`config.mk`:
```
export PLATFORM = asap7
export DESIGN_NAME = ps2_note_decoder
export DESIGN_NICKNAME = d
export VERILOG_FILES = /design/src/rtl/ps2_note_pkg.sv /design/src/rtl/ps2_rx.sv /design/src/rtl/ps2_note_decoder.sv
export SDC_FILE = /design/constraint.sdc
export NUM_CORES = 1
export LEC_CHECK = 0
export BUFFER_PORTS_ARGS = -buffer_cell BUFx4_ASAP7_75t_R
export CORE_AREA = 2 2 10.4 10.6
export CORNER = BC
export CTS_CLUSTER_SIZE = 20
export DETAILED_ROUTE_END_ITERATION = 16
export DIE_AREA = 0 0 12.4 12.6
export PLACE_DENSITY = 0.73
export SKIP_LAST_GASP = 1
export SLEW_MARGIN = 40
export SYNTH_ARGS = -nofsm -noshare
export SYNTH_HDL_FRONTEND = slang
export SYNTH_SLANG_ARGS = --single-unit
```
`constraint.sdc`:
```
# times in ps, capacitances in fF
create_clock -name clk -period 460 [get_ports clk]
set_input_delay 23 -clock clk [delete_from_list [all_inputs] [get_ports clk]]
set_output_delay 23 -clock clk [all_outputs]
set_load 2 [all_outputs]
```
`src/rtl/ps2_note_pkg.sv`:
```
// rtl/ps2_note_pkg.sv - note codes, scan-code constants and key map shared by the PS/2 note decoder
package ps2_note_pkg;

    localparam logic [3:0] NOTE_A    = 4'd0;
    localparam logic [3:0] NOTE_B    = 4'd1;
    localparam logic [3:0] NOTE_C    = 4'd2;
    localparam logic [3:0] NOTE_D    = 4'd3;
    localparam logic [3:0] NOTE_REST = 4'd15;

    localparam logic [7:0] SC_BREAK = 8'hF0;
    localparam logic [7:0] SC_EXT   = 8'hE0;
    localparam logic [7:0] SC_A     = 8'h1C;
    localparam logic [7:0] SC_B     = 8'h32;
    localparam logic [7:0] SC_C     = 8'h21;
    localparam logic [7:0] SC_D     = 8'h23;

    typedef enum logic [1:0] {
        RX_IDLE,
        RX_DATA,
        RX_PARITY,
        RX_STOP
    } rx_state_t;

    typedef enum logic [1:0] {
        ST_MAKE,
        ST_BRK,
        ST_EXT,
        ST_EXT_BRK
    } sc_state_t;

    // Unmapped scan codes come back as NOTE_REST so callers can test for "no key".
    function automatic logic [3:0] map_scan(input logic [7:0] code);
        case (code)
            SC_A:    return NOTE_A;
            SC_B:    return NOTE_B;
            SC_C:    return NOTE_C;
            SC_D:    return NOTE_D;
            default: return NOTE_REST;
        endcase
    endfunction

endpackage

```
`src/rtl/ps2_rx.sv`:
```
// rtl/ps2_rx.sv - PS/2 receiver: synchroniser, clock glitch filter, 11-bit frame FSM with timeout
module ps2_rx
    import ps2_note_pkg::*;
#(
    parameter int FILTER_LEN     = 8,
    parameter int TIMEOUT_CYCLES = 50000
) (
    input  logic       clk,
    input  logic       reset,
    input  logic       ps2_clk,
    input  logic       ps2_data,
    output logic       byte_stb,
    output logic [7:0] byte_out,
    output logic       frame_err
);

    localparam int FW = $clog2(FILTER_LEN + 1);
    localparam int TW = $clog2(TIMEOUT_CYCLES + 1);

    logic          clk_s1, clk_s2, data_s1, data_s2;
    logic          filt_level;
    logic [FW-1:0] filt_cnt;
    logic          fall_en;

    rx_state_t     state, state_nxt;
    logic [TW-1:0] to_cnt;
    logic [7:0]    shift;
    logic [2:0]    bit_cnt;
    logic          parity_ok;
    logic          stb_nxt, err_nxt, timeout;

    // The filtered level only flips after FILTER_LEN consecutive opposite samples.
    always_ff @(posedge clk) begin
        if (reset) begin
            clk_s1     <= 1'b1;
            clk_s2     <= 1'b1;
            data_s1    <= 1'b1;
            data_s2    <= 1'b1;
            filt_level <= 1'b1;
            filt_cnt   <= '0;
            fall_en    <= 1'b0;
        end else begin
            clk_s1  <= ps2_clk;
            clk_s2  <= clk_s1;
            data_s1 <= ps2_data;
            data_s2 <= data_s1;
            fall_en <= 1'b0;
            if (clk_s2 == filt_level) begin
                filt_cnt <= '0;
            end else if (filt_cnt == FW'(FILTER_LEN - 1)) begin
                filt_level <= clk_s2;
                filt_cnt   <= '0;
                fall_en    <= ~clk_s2;
            end else begin
                filt_cnt <= filt_cnt + FW'(1);
            end
        end
    end

    assign timeout = (state != RX_IDLE) && !fall_en && (to_cnt == TW'(TIMEOUT_CYCLES - 1));

    always_comb begin
        state_nxt = state;
        stb_nxt   = 1'b0;
        err_nxt   = 1'b0;
        if (timeout) begin
            state_nxt = RX_IDLE;
            err_nxt   = 1'b1;
        end else if (fall_en) begin
            case (state)
                RX_IDLE:   if (!data_s2) state_nxt = RX_DATA;
                RX_DATA:   if (bit_cnt == 3'd7) state_nxt = RX_PARITY;
                RX_PARITY: state_nxt = RX_STOP;
                RX_STOP: begin
                    state_nxt = RX_IDLE;
                    if (data_s2 && parity_ok) stb_nxt = 1'b1;
                    else                      err_nxt = 1'b1;
                end
                default:   state_nxt = RX_IDLE;
            endcase
        end
    end

    always_ff @(posedge clk) begin
        if (reset) begin
            state     <= RX_IDLE;
            to_cnt    <= '0;
            shift     <= '0;
            bit_cnt   <= '0;
            parity_ok <= 1'b0;
            byte_stb  <= 1'b0;
            byte_out  <= '0;
            frame_err <= 1'b0;
        end else begin
            state     <= state_nxt;
            byte_stb  <= stb_nxt;
            frame_err <= err_nxt;
            if (stb_nxt) byte_out <= shift;
            if (state == RX_IDLE || fall_en) to_cnt <= '0;
            else                             to_cnt <= to_cnt + TW'(1);
            if (timeout) shift <= '0;
            if (fall_en) begin
                if (state == RX_IDLE) bit_cnt <= '0;
                if (state == RX_DATA) begin
                    shift   <= {data_s2, shift[7:1]};
                    bit_cnt <= bit_cnt + 3'd1;
                end
                if (state == RX_PARITY) parity_ok <= ^{shift, data_s2};
            end
        end
    end

endmodule

```
`src/rtl/ps2_note_decoder.sv`:
```
// rtl/ps2_note_decoder.sv - PS/2 make/break decoder driving a held note code (last key wins)
module ps2_note_decoder
    import ps2_note_pkg::*;
#(
    parameter int FILTER_LEN     = 8,
    parameter int TIMEOUT_CYCLES = 50000
) (
    input  logic       clk,
    input  logic       reset,
    input  logic       ps2_clk,
    input  logic       ps2_data,
    output logic [3:0] note,
    output logic       byte_stb,
    output logic [7:0] byte_out,
    output logic       frame_err
);

    sc_state_t  sc_state, sc_nxt;
    logic [3:0] note_nxt;
    logic [3:0] key;

    ps2_rx #(
        .FILTER_LEN    (FILTER_LEN),
        .TIMEOUT_CYCLES(TIMEOUT_CYCLES)
    ) u_rx (
        .clk      (clk),
        .reset    (reset),
        .ps2_clk  (ps2_clk),
        .ps2_data (ps2_data),
        .byte_stb (byte_stb),
        .byte_out (byte_out),
        .frame_err(frame_err)
    );

    assign key = map_scan(byte_out);

    always_ff @(posedge clk) begin
        if (reset) begin
            sc_state <= ST_MAKE;
            note     <= NOTE_REST;
        end else begin
            sc_state <= sc_nxt;
            note     <= note_nxt;
        end
    end

    // Extended sequences are consumed but never change the note.
    always_comb begin
        sc_nxt   = sc_state;
        note_nxt = note;
        if (byte_stb) begin
            case (sc_state)
                ST_MAKE: begin
                    if (byte_out == SC_BREAK)    sc_nxt   = ST_BRK;
                    else if (byte_out == SC_EXT) sc_nxt   = ST_EXT;
                    else if (key != NOTE_REST)   note_nxt = key;
                end
                ST_BRK: begin
                    sc_nxt = ST_MAKE;
                    if (key != NOTE_REST && key == note) note_nxt = NOTE_REST;
                end
                ST_EXT:  sc_nxt = (byte_out == SC_BREAK) ? ST_EXT_BRK : ST_MAKE;
                default: sc_nxt = ST_MAKE;
            endcase
        end
    end

endmodule
```
==> qor.log, run 1 <==
INFO  pwr            p_clk_share=30.7%
INFO  clock_tree     clock_path_buffers=2
INFO  critical_path  cp_data_required_time=495ps
INFO  synth          ys_seq_elements=55
INFO  synth          post_synth_and_or_nand_nor_area_fraction=30.4%
INFO  route          drt_first_pass_iters=3
INFO  finish         layout_commonest_cell=DFFHQNx1_ASAP7_75t_R
INFO  synth          synth_fa_ha_area_share=0%
INFO  route          route.detailed.drc=0
INFO  synth          seq_area_frac_synth=43.3%
INFO  timing         share_of_the_clock_period_used_by_the_worst_path_after_layout=54.2%
INFO  synth          dominantRegCellSynth=DFFHQNx1_ASAP7_75t_R
INFO  placement      place.port_buffers=17
INFO  pwr            power-per-cell-area=6630nW/um2
INFO  timing         finalHoldViolations=0
INFO  synth          syn_inst=278
INFO  global_routing grt_max_degree=24
INFO  pwr            total_power=0.269mW
INFO  clock_tree     post-cts-setup-buffers=0
INFO  synth          ys_async_sr_fraction=0%
INFO  synth          synth_area=37.0um2
INFO  pwr            seqPwrFrac=67.1%
INFO  clock_tree     cts_root_buf=BUFx2_ASAP7_75t_R
INFO  synth          largest_family_of_logic_cells_by_synthesized_area=simple AND/OR/NAND/NOR gates
INFO  pwr            power_switching_share=21.8%
INFO  die            ioPinCount=18
INFO  finish         final_net_count=297
INFO  die            floorplan.initialDensity=53.2%
INFO  global_routing grt_usage=4.34%
INFO  route          routed_wire_length_per_instance=1.52um
INFO  route          m2_length=230um
INFO  pwr            ir_worst_vdd=0.00142V
INFO  critical_path  crit_arrival=284ps
INFO  timing         report.final.setup_viol=0
INFO  pwr            share_comb_of_total_power=2.2%
INFO  critical_path  startpoint_type=flip-flop
INFO  timing         timing.max_slew.rel_slack=65.1%
INFO  die            std_cell_rows=31
INFO  synth          synth_fp_nets=282
INFO  route          top_signal_layer_used=M5
INFO  timing         fmax=4010MHz
INFO  hold_path      holdCritPathClass=input port to flip-flop
INFO  clock_tree     tritoncts=done
INFO  global_routing globalRoute.totalOverflow=0
INFO  synth          avgSynthCellArea=0.133um2
INFO  finish         antenna_cells=0
INFO  global_routing grt_first_pass_wirelength=927um
INFO  timing         report.final.slew_viol_count=0
INFO  critical_path  critPathLaunch=u_rx.to_cnt[0]$_SDFF_PP0_
INFO  synth          synth_cell_types=25
INFO  critical_path  rr_worst_depth=6
INFO  critical_path  reg2reg_slack=211ps
INFO  clock_tree     worstSkewPairLatency=43ps
INFO  die            die-height=12.6um
INFO  synth          synth_compound_area_share=13.7%
INFO  placement      hpwl=405um
INFO  finish         n_fill_cell=351
INFO  global_routing first_global_vias=2116
INFO  route          m3_length=267um
INFO  placement      globalplace.congestion=0.535
INFO  finish         commonest_cells_after_routing_fill_and_taps_aside=55 x DFFHQNx1_ASAP7_75t_R, 31 x INVx1_ASAP7_75t_R, 27 x NAND2x1_ASAP7_75t_R, 27 x OR3x1_ASAP7_75t_R, 23 x AND3x1_ASAP7_75t_R
INFO  route          routed-via-count=2312
INFO  clock_tree     clock_sink_count=55
INFO  clock_tree     path_clk_slew=33ps
INFO  route          routed-wl-m4=33um
INFO  finish         area_growth=9.61%
INFO  timing         fin_ws=211ps
INFO  finish         drive_above_1_share=28.2%
INFO  timing         fin_worst_skew=4.00ps
INFO  placement      dpl_cell_area=39.7um2
INFO  timing         tns=0ps
INFO  job            cap_violations=0
INFO  critical_path  setup.worst_path.class=flip-flop to flip-flop
INFO  pwr            cellLeakagePower=26.0nW
INFO  clock_tree     cts.htree.levels=2
INFO  timing         tightestPinTransition=112ps
INFO  route          initialDrtViolationCount=66
INFO  critical_path  crit-reg2reg-capture=u_rx.to_cnt[15]$_SDFF_PP0_
INFO  die            design.die.area=156um2
INFO  pwr            switchingPower=0.0586mW
INFO  route          detail_route.vias_per_cell=6.49
INFO  critical_path  worstSetupEndpoint=u_rx.to_cnt[15]$_SDFF_PP0_
INFO  clock_tree     cts_buffers=5
INFO  die            coreArea=69.6um2
INFO  timing         grt_setup_unrepaired=false
INFO  critical_path  critical_path_peak_fanout=6
INFO  die            die_width=12.4um
INFO  pwr            internal_power=0.210mW
INFO  timing         timing.final.crit_period=249ps
INFO  placement      place_worst_setup_slack=212ps
INFO  critical_path  critical_path.endpoint_type=flip-flop
INFO  finish         finished_core_util=58.3%
INFO  finish         final_design_area_no_fill=40.6um2
INFO  synth          synth-xor-area-share=6.50%
INFO  critical_path  crit-reg2reg-launch=u_rx.to_cnt[0]$_SDFF_PP0_
INFO  run_status     run_status=finished clean
INFO  synth          synth.yosys.warnings=1
INFO  clock_tree     post_cts_resize_count=0
INFO  route          wl=542um
INFO  route          final_antenna_net_count=0
worst min path at each step:
stage	cells after the start	slack [ps]	startpoint	end
finish	3	9	ps2_data	u_rx.data_s1$_SDFF_PP1_
global route	3	6	ps2_clk	u_rx.clk_s1$_SDFF_PP1_
CTS	3	8	ps2_data	u_rx.data_s1$_SDFF_PP1_
detailed placement	1	31	u_rx.clk_s1$_SDFF_PP1_	u_rx.clk_s2$_SDFF_PP1_
global placement	1	31	u_rx.data_s1$_SDFF_PP1_	u_rx.data_s2$_SDFF_PP1_
floorplan	1	28	ps2_clk	u_rx.clk_s1$_SDFF_PP1_
cells by family after synthesis:
family          after synthesis
simple gates                122
flops                        55
buf+inv                      43
xor+xnor                     15
compound gates               43
synth_stat cells (2+ instances only):
| library cell | n | share of area, % |
|---|---|---|
| AND2x2_ASAP7_75t_R | 11 | 2.6 |
| AND3x1_ASAP7_75t_R | 23 | 5.4 |
| AND4x1_ASAP7_75t_R | 5 | 1.4 |
| AND5x1_ASAP7_75t_R | 9 | 2.8 |
| AO21x1_ASAP7_75t_R | 5 | 1.2 |
| AOI21x1_ASAP7_75t_R | 6 | 1.9 |
| BUFx2_ASAP7_75t_R | 12 | 2.4 |
| DFFHQNx1_ASAP7_75t_R | 55 | 43 |
| INVx1_ASAP7_75t_R | 31 | 3.7 |
| NAND2x1_ASAP7_75t_R | 27 | 6.4 |
| NOR2x1_ASAP7_75t_R | 7 | 1.7 |
| OA211x2_ASAP7_75t_R | 16 | 5.0 |
| OA21x2_ASAP7_75t_R | 5 | 1.4 |
| OAI21x1_ASAP7_75t_R | 3 | 0.95 |
| OAI22x1_ASAP7_75t_R | 6 | 2.4 |
| OR2x2_ASAP7_75t_R | 6 | 1.4 |
| OR3x1_ASAP7_75t_R | 27 | 6.4 |
| OR4x1_ASAP7_75t_R | 2 | 0.55 |
| OR5x1_ASAP7_75t_R | 3 | 0.95 |
| XNOR2x2_ASAP7_75t_R | 9 | 3.9 |
| XOR2x2_ASAP7_75t_R | 6 | 2.6 |
critical path, stage by stage (launching register included):
cell and delay [ps]:
DFFHQNx1_ASAP7_75t_R 55, OR5x1_ASAP7_75t_R 44, OR5x1_ASAP7_75t_R 46, OR3x1_ASAP7_75t_R 31, OR3x1_ASAP7_75t_R 26, XOR2x2_ASAP7_75t_R 26, AND2x4_ASAP7_75t_R 13
power by group through the flow:
stage | sequential, mW | combinational [mW] | clock (mW)
after floorplan | 0.187 | 0.00495 | 0
after global placement | 0.187 | 0.00551 | 0
after detailed placement | 0.187 | 0.00553 | 0
after CTS | 0.180 | 0.00610 | 0.0839
after global routing | 0.181 | 0.00635 | 0.0889
final | 0.180 | 0.00602 | 0.0825
stage by stage:
step           hold slack [ps]  cells
6_report                  9.07    356
3_3_place_gp              30.7    345
4_1_cts                   7.90    356
5_1_grt                   5.83    356
3_5_place_dp              30.7    345
2_1_floorplan             27.6    278
routing by layer:
layer | GRT usage, % | up-vias
M7 | 0 | -
M6 | 0 | 0
M5 | 1.23 | 0
M4 | 1.47 | 15
M3 | 8.57 | 75
M2 | 9.82 | 1233
M1 | - | 989
sequential cells by signal (all words and copies together) (netlist names), 2 cells and up:
register       count
u_rx.state         2
note               3
u_rx.byte_out      8
sc_state           2
u_rx.to_cnt       16
u_rx.filt_cnt      4
u_rx.shift         8
u_rx.bit_cnt       3
cell type report:
class	instances	area (um2)	area share, %
clock buffer	8	0.671	1.65
inverter	31	1.36	3.34
multi-input combinational	180	18.7	46.2
sequential	55	16.0	39.5
tap	62	1.81	4.46
timing repair buffer	20	1.95	4.82
repair_timing:
item	CTS	global route
hold buffers	3	0
hold endpoints to repair	4	0
setup endpoints to repair	0	0
No activity file was read; power rests on OpenSTA's default activity.
==> inputs of run 2 (changes only) <==
--- a/config.mk
+++ b/config.mk
@@ -5,13 +5,14 @@
 export SDC_FILE = /design/constraint.sdc
 export NUM_CORES = 1
 export LEC_CHECK = 0
+export ABC_AREA = 1
 export BUFFER_PORTS_ARGS = -buffer_cell BUFx4_ASAP7_75t_R
-export CORE_AREA = 2 2 10.4 10.6
+export CORE_AREA = 2 2 10.8 11
 export CORNER = BC
 export CTS_CLUSTER_SIZE = 20
 export DETAILED_ROUTE_END_ITERATION = 16
-export DIE_AREA = 0 0 12.4 12.6
-export PLACE_DENSITY = 0.73
+export DIE_AREA = 0 0 12.8 13
+export PLACE_DENSITY = 0.74
 export SKIP_LAST_GASP = 1
 export SLEW_MARGIN = 40
 export SYNTH_ARGS = -nofsm -noshare
==> constraint.sdc (replaced) <==
# times in ps, capacitances in fF
create_clock -name clk -period 251 [get_ports clk]
set_input_delay 12.55 -clock clk [delete_from_list [all_inputs] [get_ports clk]]
set_output_delay 12.55 -clock clk [all_outputs]
set_load 2 [all_outputs]
==> run 2 against run 1 <==
Net effect:
- worst hold slack lost 5.9 ps
- clock-buffer cell count shrank 2
- cell area grew 12%
- first-iteration DRC count shrank 15%
- sequential share of layout area shrank 4.4 points
- clock power grew 58%
- synthesized area grew 12%
- cell count grew 19%
- synthesized cell count grew 21%
- power grew 77%
- via count grew 8.3%
- die area grew 6.5%
==> qor.log, run 2 <==
INFO  timing         grt_setup_unrepaired=false
INFO  clock_tree     clock_path_buffers=2 [unchanged]
INFO  finish         max_reg_flops=16 [unchanged]
INFO  global_routing globalRoute.totalOverflow=0 [unchanged]
INFO  global_routing grt_usage=4.71% [+0.37 points]
INFO  synth          netlist.top_cell.by_area=DFFHQNx1_ASAP7_75t_R
INFO  timing         finalHoldViolations=0 [unchanged]
INFO  die            die-height=13um [+3.2%]
INFO  timing         report.final.slew_viol_count=0 [unchanged]
INFO  route          routed-wl-m4=34um [+3.0%]
INFO  synth          syn_inst=335 [+21%]
INFO  timing         share_of_the_clock_period_used_by_the_worst_path_after_layout=80.5% [+26 points]
INFO  hold_path      min-delay-start=reset
INFO  die            die_width=12.8um [+3.2%]
INFO  finish         drive_above_1_share=27.1% [-1.1 points]
INFO  die            floorplan.initialDensity=54.9% [+1.8 points]
INFO  placement      dp.cells=411 [+19%]
INFO  clock_tree     cts_root_buf=BUFx2_ASAP7_75t_R
INFO  critical_path  critPathLaunch=u_rx.byte_out[3]$_SDFFE_PP0P_
INFO  route          drt_first_pass_iters=3 [unchanged]
INFO  timing         tns=0ps [unchanged]
INFO  synth          yosys-top-cells-count=55 x DFFHQNx1_ASAP7_75t_R, 53 x INVx1_ASAP7_75t_R, 44 x NOR2x1_ASAP7_75t_R, 33 x NAND2x1_ASAP7_75t_R, 18 x AND3x1_ASAP7_75t_R
INFO  synth          synthTopCellsByArea=DFFHQNx1_ASAP7_75t_R 39%, NOR2x1_ASAP7_75t_R 9.3%, NAND2x1_ASAP7_75t_R 7.0%
INFO  synth          synth.yosys.warnings=1 [unchanged]
INFO  die            coreArea=75.6um2 [+8.6%]
INFO  finish         area_growth=9.83%
INFO  route          m2_length=268um [+17%]
INFO  route          m3_length=286um [+7.1%]
INFO  placement      place_worst_setup_slack=49.0ps [-163 ps]
INFO  critical_path  cpPeakStageDelay=54ps [about the same]
INFO  finish         post_layout_nonfiller_instances=422 [+19%]
INFO  clock_tree     cts_buffers=5 [unchanged]
INFO  timing         report.final.setup_viol=0 [unchanged]
INFO  global_routing grt_first_pass_wirelength=1.06mm [+14%]
INFO  critical_path  crit-reg2reg-launch=u_rx.byte_out[3]$_SDFFE_PP0P_
INFO  critical_path  critical_path.endpoint_type=flip-flop
INFO  die            std_cell_rows=32 [+3.2%]
INFO  route          detail_route.vias_per_cell=5.93 [-8.6%]
INFO  job            cap_violations=0 [unchanged]
INFO  global_routing gr-usage-m4=1.36% [-0.11 points]
INFO  clock_tree     clock_sink_count=55 [unchanged]
INFO  timing         fin_ws=49.0ps [-162 ps]
INFO  route          routed-via-count=2504 [+8.3%]
INFO  pwr            power-per-cell-area=10400nW/um2 [+57%]
INFO  clock_tree     worstSkewPairLatency=42ps [about the same]
INFO  route          final_antenna_net_count=0 [unchanged]
INFO  die            ioPinCount=18 [unchanged]
INFO  synth          synth.most_common_cell=DFFHQNx1_ASAP7_75t_R
INFO  timing         fin_worst_skew=4.59ps [+0.589 ps]
INFO  clock_tree     cts.htree.levels=2 [unchanged]
INFO  synth          synth_fp_nets=339 [+20%]
INFO  global_routing first_global_vias=2442 [+15%]
INFO  synth          synth_area=41.5um2 [+12%]
INFO  finish         top_regs=u_rx.to_cnt (16), u_rx.byte_out (8), u_rx.shift (8)
INFO  timing         fmax=4950MHz [+23%]
INFO  critical_path  critical_path_peak_fanout=6 [unchanged]
INFO  clock_tree     post_cts_resize_count=0 [unchanged]
INFO  finish         largest-register=u_rx.to_cnt
INFO  critical_path  setup.worst_path.class=flip-flop to flip-flop
INFO  clock_tree     post-cts-setup-buffers=0 [unchanged]
INFO  timing         tightestPinTransition=74.8ps [-37.0 ps]
INFO  run_status     run_status=finished clean
INFO  global_routing grt_max_degree=18 [-25%]
INFO  synth          dominantRegCellSynth=DFFHQNx1_ASAP7_75t_R
INFO  finish         commonest_cells_after_routing_fill_and_taps_aside=55 x DFFHQNx1_ASAP7_75t_R, 53 x INVx1_ASAP7_75t_R, 44 x NOR2x1_ASAP7_75t_R, 33 x NAND2x1_ASAP7_75t_R, 18 x AND3x1_ASAP7_75t_R
INFO  die            design.die.area=166um2 [+6.5%]
INFO  synth          synth_cell_types=30 [+20%]
INFO  critical_path  cp_data_required_time=284ps [-211 ps]
INFO  finish         antenna_cells=0 [unchanged]
INFO  timing         timing.final.crit_period=202ps [-47.4 ps]
INFO  synth          avgSynthCellArea=0.124um2 [-6.9%]
INFO  placement      globalplace.congestion=0.537 [+0.37%]
INFO  placement      hpwl=475um [+17%]
INFO  hold_path      holdCritPathClass=input port to flip-flop
INFO  critical_path  crit_top_cell=NOR2x2_ASAP7_75t_R
INFO  critical_path  startpoint_type=flip-flop
INFO  placement      place.port_buffers=17 [unchanged]
INFO  synth          ys_async_sr_fraction=0% [unchanged]
INFO  clock_tree     tritoncts=done
INFO  critical_path  timing.critical_path.cells=NAND2x2 -> INVx1 -> NAND2x1 -> NOR2x2 -> NOR2x2 -> NAND2x2 -> NOR2x2 -> NOR2x2 -> AND2x2 -> OAI21x1
INFO  pwr            ir_worst_vdd=0.00255V [+80%]
INFO  finish         layout_commonest_cell=DFFHQNx1_ASAP7_75t_R
INFO  critical_path  critical-path-slowest-cell=DFFHQNx1_ASAP7_75t_R
INFO  finish         final_net_count=363 [+22%]
INFO  synth          seq_area_frac_synth=38.6% [-4.7 points]
INFO  global_routing grt_busiest_layer=M2
INFO  global_routing use_m3=9.66% [+1.1 points]
INFO  route          wl=598um [+10%]
INFO  route          route.detailed.drc=0 [unchanged]
INFO  pwr            cellLeakagePower=28.5nW [+9.7%]
INFO  global_routing gr-usage-m2=10.5% [+0.71 points]
INFO  critical_path  crit_arrival=235ps [-49 ps]
INFO  clock_tree     path_clk_slew=33ps [about the same]
INFO  route          initialDrtViolationCount=56 [-15%]
INFO  synth          yosys.area.top_type_share=38.6% [-4.7 points]
INFO  synth          ys_seq_elements=55 [unchanged]
INFO  timing         timing.max_slew.rel_slack=76.6% [+12 points]
INFO  route          routed_wire_length_per_instance=1.42um [-6.9%]
[run 2: timing repair]
item	4_1_cts	5_1_grt
hold buffers	5	0
endpoints found under the hold margin	5	0
endpoints found under the setup margin	0	0
[run 2: cell families (layout without fill, tap and decap cells)]
kind of cell    Yosys count  count (layout)  synth area share [%]
xor+xnor                 14              14                  5.41
simple gates            137             137                  31.5
compound gates           63              63                  16.6
buf+inv                  66              89                  7.87
flops                    55              55                  38.6
[run 2: path summary, 6_finish.rpt]
kind	end	slack (ps)	cells after the start
worst max-delay path	note[1]$_SDFFE_PP1P_	49	10
worst min-delay path	sc_state[1]$_SDFFE_PP0P_	3	3
worst max register to register	note[1]$_SDFFE_PP1P_	49	10
worst min register to register	u_rx.data_s2$_SDFF_PP1_	29	1
[run 2: routing by layer]
metal / vias up / share of wire, %
M7: - / 0
M5: 0 / 1.5
M6: 0 / 0
M1: 1097 / -
M4: 15 / 5.7
M2: 1331 / 45
M3: 61 / 48
[run 2: layout make-up]
cell class | instances | area (um2)
clock buffer | 6 | 0.437
fill | 402 | 30.0
inverter | 58 | 2.68
multi-input combinational | 214 | 22.2
sequential | 55 | 16.0
tap | 64 | 1.87
timing repair buffer | 25 | 2.36
[run 2: power breakdown]
part | switching (mW) | total, mW | internal, mW
clock | 0.0977 | 0.130 | 0.0324
combinational | 0.00724 | 0.0143 | 0.00708
sequential | 0.00107 | 0.330 | 0.329
total | 0.106 | 0.475 | 0.369
[run 2: critical path: cells and delay by family (launching register included)]
family,cells,cell delay (ps)
AND/OR/NAND/NOR,8,120
AO/OA/AOI/OAI,1,8
buffers and inverters,1,9
flip-flops,1,54
[run 2: metrics by stage]
step           utilization (%)  hold slack, ps  instance area [um2]  total power, mW
3_3_place_gp              59.3            30.7                 44.8            0.356
6_report                  60.3            3.19                 45.6            0.475
3_5_place_dp              59.3            30.8                 44.8            0.356
4_1_cts                   60.3            2.06                 45.6            0.477
5_1_grt                   60.3            1.14                 45.6            0.487
2_1_floorplan                -            17.1                 41.5            0.353
==> inputs of run 3 (changes only) <==
--- a/config.mk
+++ b/config.mk
@@ -5,14 +5,14 @@
 export SDC_FILE = /design/constraint.sdc
 export NUM_CORES = 1
 export LEC_CHECK = 0
-export ABC_AREA = 1
+export ABC_AREA = 0
 export BUFFER_PORTS_ARGS = -buffer_cell BUFx4_ASAP7_75t_R
-export CORE_AREA = 2 2 10.8 11
+export CORE_AREA = 2 2 10.4 10.6
 export CORNER = BC
 export CTS_CLUSTER_SIZE = 20
 export DETAILED_ROUTE_END_ITERATION = 16
-export DIE_AREA = 0 0 12.8 13
-export PLACE_DENSITY = 0.74
+export DIE_AREA = 0 0 12.4 12.6
+export PLACE_DENSITY = 0.73
 export SKIP_LAST_GASP = 1
 export SLEW_MARGIN = 40
 export SYNTH_ARGS = -nofsm -noshare
==> constraint.sdc (replaced) <==
# times in ps, capacitances in fF
create_clock -name clk -period 200 [get_ports clk]
set_input_delay 10 -clock clk [delete_from_list [all_inputs] [get_ports clk]]
set_output_delay 10 -clock clk [all_outputs]
set_load 2 [all_outputs]
==> run 3 against run 2 <==
Net effect:
- the flow now finishes with violations (setup timing)
- non-clock buffer count increased by 35
- critical path depth decreased by 4
- worst setup slack got worse by 61 ps
- combinational power increased by 22%
- global-route usage increased by 0.24 points
- clock-buffer cell count increased by 1
- clock skew increased by 0.068 ps
- fmax decreased by 4.5%
- worst hold slack improved by 7.5 ps
- largest cell class unchanged
- register-to-register slack got worse by 61 ps
==> qor.log, run 3 (synthesis gave the netlist of run 1 again) <==
INFO  route          final_antenna_net_count=0 [unchanged]
INFO  timing         finalHoldViolations=0 [unchanged]
INFO  finish         final_net_count=337 [-7.2%]
INFO  critical_path  rr_worst_depth=6 [-4]
INFO  die            coreArea=69.6um2 [-7.9%]
INFO  route          routed_wire_length_per_instance=1.58um [+12%]
INFO  finish         commonest_cells_after_routing_fill_and_taps_aside=54 x DFFHQNx1_ASAP7_75t_R, 33 x BUFx3_ASAP7_75t_R, 31 x INVx1_ASAP7_75t_R, 27 x NAND2x1_ASAP7_75t_R, 26 x OR3x1_ASAP7_75t_R
INFO  clock_tree     cts.htree.levels=2 [unchanged]
INFO  clock_tree     cts_root_buf=BUFx2_ASAP7_75t_R
INFO  finish         max_reg_flops=16 [unchanged]
INFO  timing         report.final.setup_viol=4 [+4]
INFO  finish         area_growth=20.4%
INFO  clock_tree     worstSkewPairLatency=44ps [+2 ps]
INFO  route          wl=627um [+4.8%]
INFO  timing         grt_setup_unrepaired=true
INFO  critical_path  crit-reg2reg-capture=u_rx.to_cnt[15]$_SDFF_PP0_
INFO  route          routed-via-count=2512 [+0.32%]
INFO  timing         share_of_the_clock_period_used_by_the_worst_path_after_layout=106% [+25 points]
INFO  critical_path  startpoint_type=flip-flop
INFO  timing         report.final.slew_viol_count=0 [unchanged]
INFO  clock_tree     path_clk_slew=37ps [+4 ps]
INFO  clock_tree     cts_buffers=5 [unchanged]
INFO  finish         drive_above_1_share=37.7% [+11 points]
INFO  route          route.detailed.drc=0 [unchanged]
INFO  critical_path  reg2reg_slack=-12ps [-61 ps]
INFO  clock_tree     tritoncts=done
INFO  critical_path  cpPeakStageDelay=44ps [-9 ps]
INFO  hold_path      min-delay-start=reset
INFO  timing         timing.max_slew.rel_slack=80.8% [+4.2 points]
INFO  finish         top_regs=u_rx.to_cnt (16), u_rx.byte_out (8), u_rx.shift (8)
INFO  timing         fmax=4730MHz [-4.5%]
INFO  critical_path  setup.worst_path.class=flip-flop to flip-flop
INFO  hold_path      holdCritPathClass=input port to flip-flop
INFO  critical_path  critical_path_peak_fanout=2 [-4]
INFO  pwr            switchingPower=0.150mW [+41%]
INFO  critical_path  critical-path-slowest-cell=DFFHQNx1_ASAP7_75t_R
INFO  pwr            seqPwrFrac=60.6% [-9.0 points]
INFO  global_routing grt_max_degree=22 [+4]
INFO  die            ioPinCount=18 [unchanged]
INFO  run_status     run_status=complete, but fails checks
INFO  pwr            total_power=0.685mW [+44%]
INFO  global_routing globalRoute.totalOverflow=0 [unchanged]
INFO  critical_path  cp_data_required_time=239ps [-45 ps]
INFO  die            design.die.area=156um2 [-6.1%]
INFO  route          detail_route.vias_per_cell=6.34 [+6.9%]
INFO  critical_path  timing.critical_path.cells=OR5x1 -> OR5x1 -> OR3x1 -> OR3x1 -> XOR2x2 -> AND2x4
INFO  pwr            share_comb_of_total_power=2.5% [-0.5 points]
INFO  finish         layout_commonest_cell=DFFHQNx1_ASAP7_75t_R
INFO  global_routing first_global_vias=2395 [-1.9%]
INFO  job            cap_violations=0 [unchanged]
INFO  hold_path      worstHoldEndpoint=u_rx.bit_cnt[0]$_SDFFE_PP0P_
INFO  route          initialDrtViolationCount=41 [-27%]
INFO  route          drt_first_pass_iters=3 [unchanged]
INFO  die            die_width=12.4um [-3.1%]
INFO  placement      place.port_buffers=17 [unchanged]
INFO  die            floorplan.initialDensity=53.2% [-1.8 points]
INFO  critical_path  critical_path.endpoint_type=flip-flop
INFO  clock_tree     clock_sink_count=55 [unchanged]
INFO  run_status     failed_checks=setup timing
INFO  finish         largest-register=u_rx.to_cnt
INFO  timing         fin_ws=-11.6ps [-60.6 ps]
INFO  timing         fin_worst_skew=4.66ps [+0.0683 ps]
INFO  pwr            cellLeakagePower=31.9nW [+12%]
INFO  timing         timing.final.crit_period=212ps [+9.60 ps]
INFO  pwr            ir_worst_vdd=0.00587V [+130%]
INFO  pwr            internal_power=0.535mW [+45%]
INFO  die            die-height=12.6um [-3.1%]
INFO  placement      globalplace.congestion=0.563 [+4.8%]
INFO  critical_path  crit-reg2reg-launch=u_rx.to_cnt[4]$_SDFF_PP0_
INFO  clock_tree     clock_path_buffers=2 [unchanged]
INFO  hold_path      worst_hold_path.num_cells=4 [+1]
INFO  timing         tightestPinTransition=61.4ps [-13.4 ps]
INFO  pwr            power_switching_share=21.9% [-0.47 points]
INFO  placement      hpwl=473um [-0.36%]
INFO  pwr            power-per-cell-area=15400nW/um2 [+48%]
INFO  global_routing grt_first_pass_wirelength=1.04mm [-2.4%]
INFO  global_routing grt_usage=4.95% [+0.24 points]
INFO  timing         tns=-25.4ps [-25.4 ps]
INFO  die            std_cell_rows=31 [-3.1%]
INFO  pwr            p_clk_share=36.8% [+9.4 points]
INFO  finish         antenna_cells=0 [unchanged]
INFO  critical_path  crit_arrival=251ps [+16 ps]
[run 3: cell count changes in the layout (fill, tap and decap cells not counted), sizes merged, moves of 7 or more]
| cell | change |
|---|---|
| XNOR2 | +7 |
| AOI21 | -9 |
| BUF | +36 |
| NOR2 | -43 |
| NAND2 | -10 |
| OA21 | -9 |
| AO21 | -9 |
| INV | -26 |
| AND5 | +9 |
| OAI21 | -7 |
| OA211 | +14 |
| OR3 | +25 |
[run 3: final cells by class]
class | count | area [um2]
clock buffer | 7 | 0.875
clock inverter | 1 | 0.117
fill | 368 | 25.0
inverter | 31 | 1.36
multi-input combinational | 180 | 18.9
sequential | 55 | 16.1
tap | 62 | 1.81
timing repair buffer | 60 | 5.42
[run 3: how the worst max path moves through the flow]
stage	start	to	cells past startpoint
after CTS	u_rx.to_cnt[4]$_SDFF_PP0_	u_rx.to_cnt[15]$_SDFF_PP0_	6
after global routing	u_rx.to_cnt[4]$_SDFF_PP0_	u_rx.to_cnt[15]$_SDFF_PP0_	6
final	u_rx.to_cnt[4]$_SDFF_PP0_	u_rx.to_cnt[15]$_SDFF_PP0_	6
after detailed placement	u_rx.to_cnt[4]$_SDFF_PP0_	u_rx.to_cnt[15]$_SDFF_PP0_	6
after floorplan	u_rx.to_cnt[0]$_SDFF_PP0_	u_rx.to_cnt[15]$_SDFF_PP0_	6
after global placement	u_rx.to_cnt[4]$_SDFF_PP0_	u_rx.to_cnt[15]$_SDFF_PP0_	6
[run 3: per-layer routing]
metal  part of all wire (%)  vias up  track usage [%]  wire, um
M5                      2.2        0             1.23        14
M1                        -     1069                -         -
M2                       38     1343             9.99       240
M7                        0        -                0         0
M4                      5.1       16             1.52        32
M3                       54       84             11.0       340
M6                        0        0                0         0
[run 3: repair_timing]
action / in CTS / in global routing
hold buffers: 9 / 0
pin swaps: 1 / 11
endpoints found under the setup margin: 9 / 12
gates resized for setup: 1 / 1
setup buffers: 1 / 2
cloned: 0 / 0
hold endpoints to repair: 9 / 0
[run 3: critical path, delay by kind of cell, from the launching register on]
family / cells / cell delay (ps)
DFF: 1 / 44
xor gates and xnor gates: 1 / 26
and+or+nand+nor: 5 / 135
[run 3: power by group through the flow]
stage	clock network, mW	logic (mW)	registers, mW
after global placement	0	0.0133	0.431
after floorplan	0	0.0116	0.431
final	0.252	0.0174	0.415
after CTS	0.254	0.0173	0.415
after global routing	0.267	0.0182	0.416
after detailed placement	0	0.0134	0.431
[run 3: metrics by stage]
step                      area, um2  util (%)  instances  setup slack, ps  hold slack [ps]
after CTS                      44.3      63.7        394            -9.94             9.53
final                          44.6      64.0        396            -11.6             10.7
after floorplan                37.2         -        278            -39.3             14.6
after global routing           44.6      64.0        396            -15.5             10.5
after global placement         42.6      61.2        376            -8.60             30.9
after detailed placement       42.6      61.2        376            -11.6             30.7
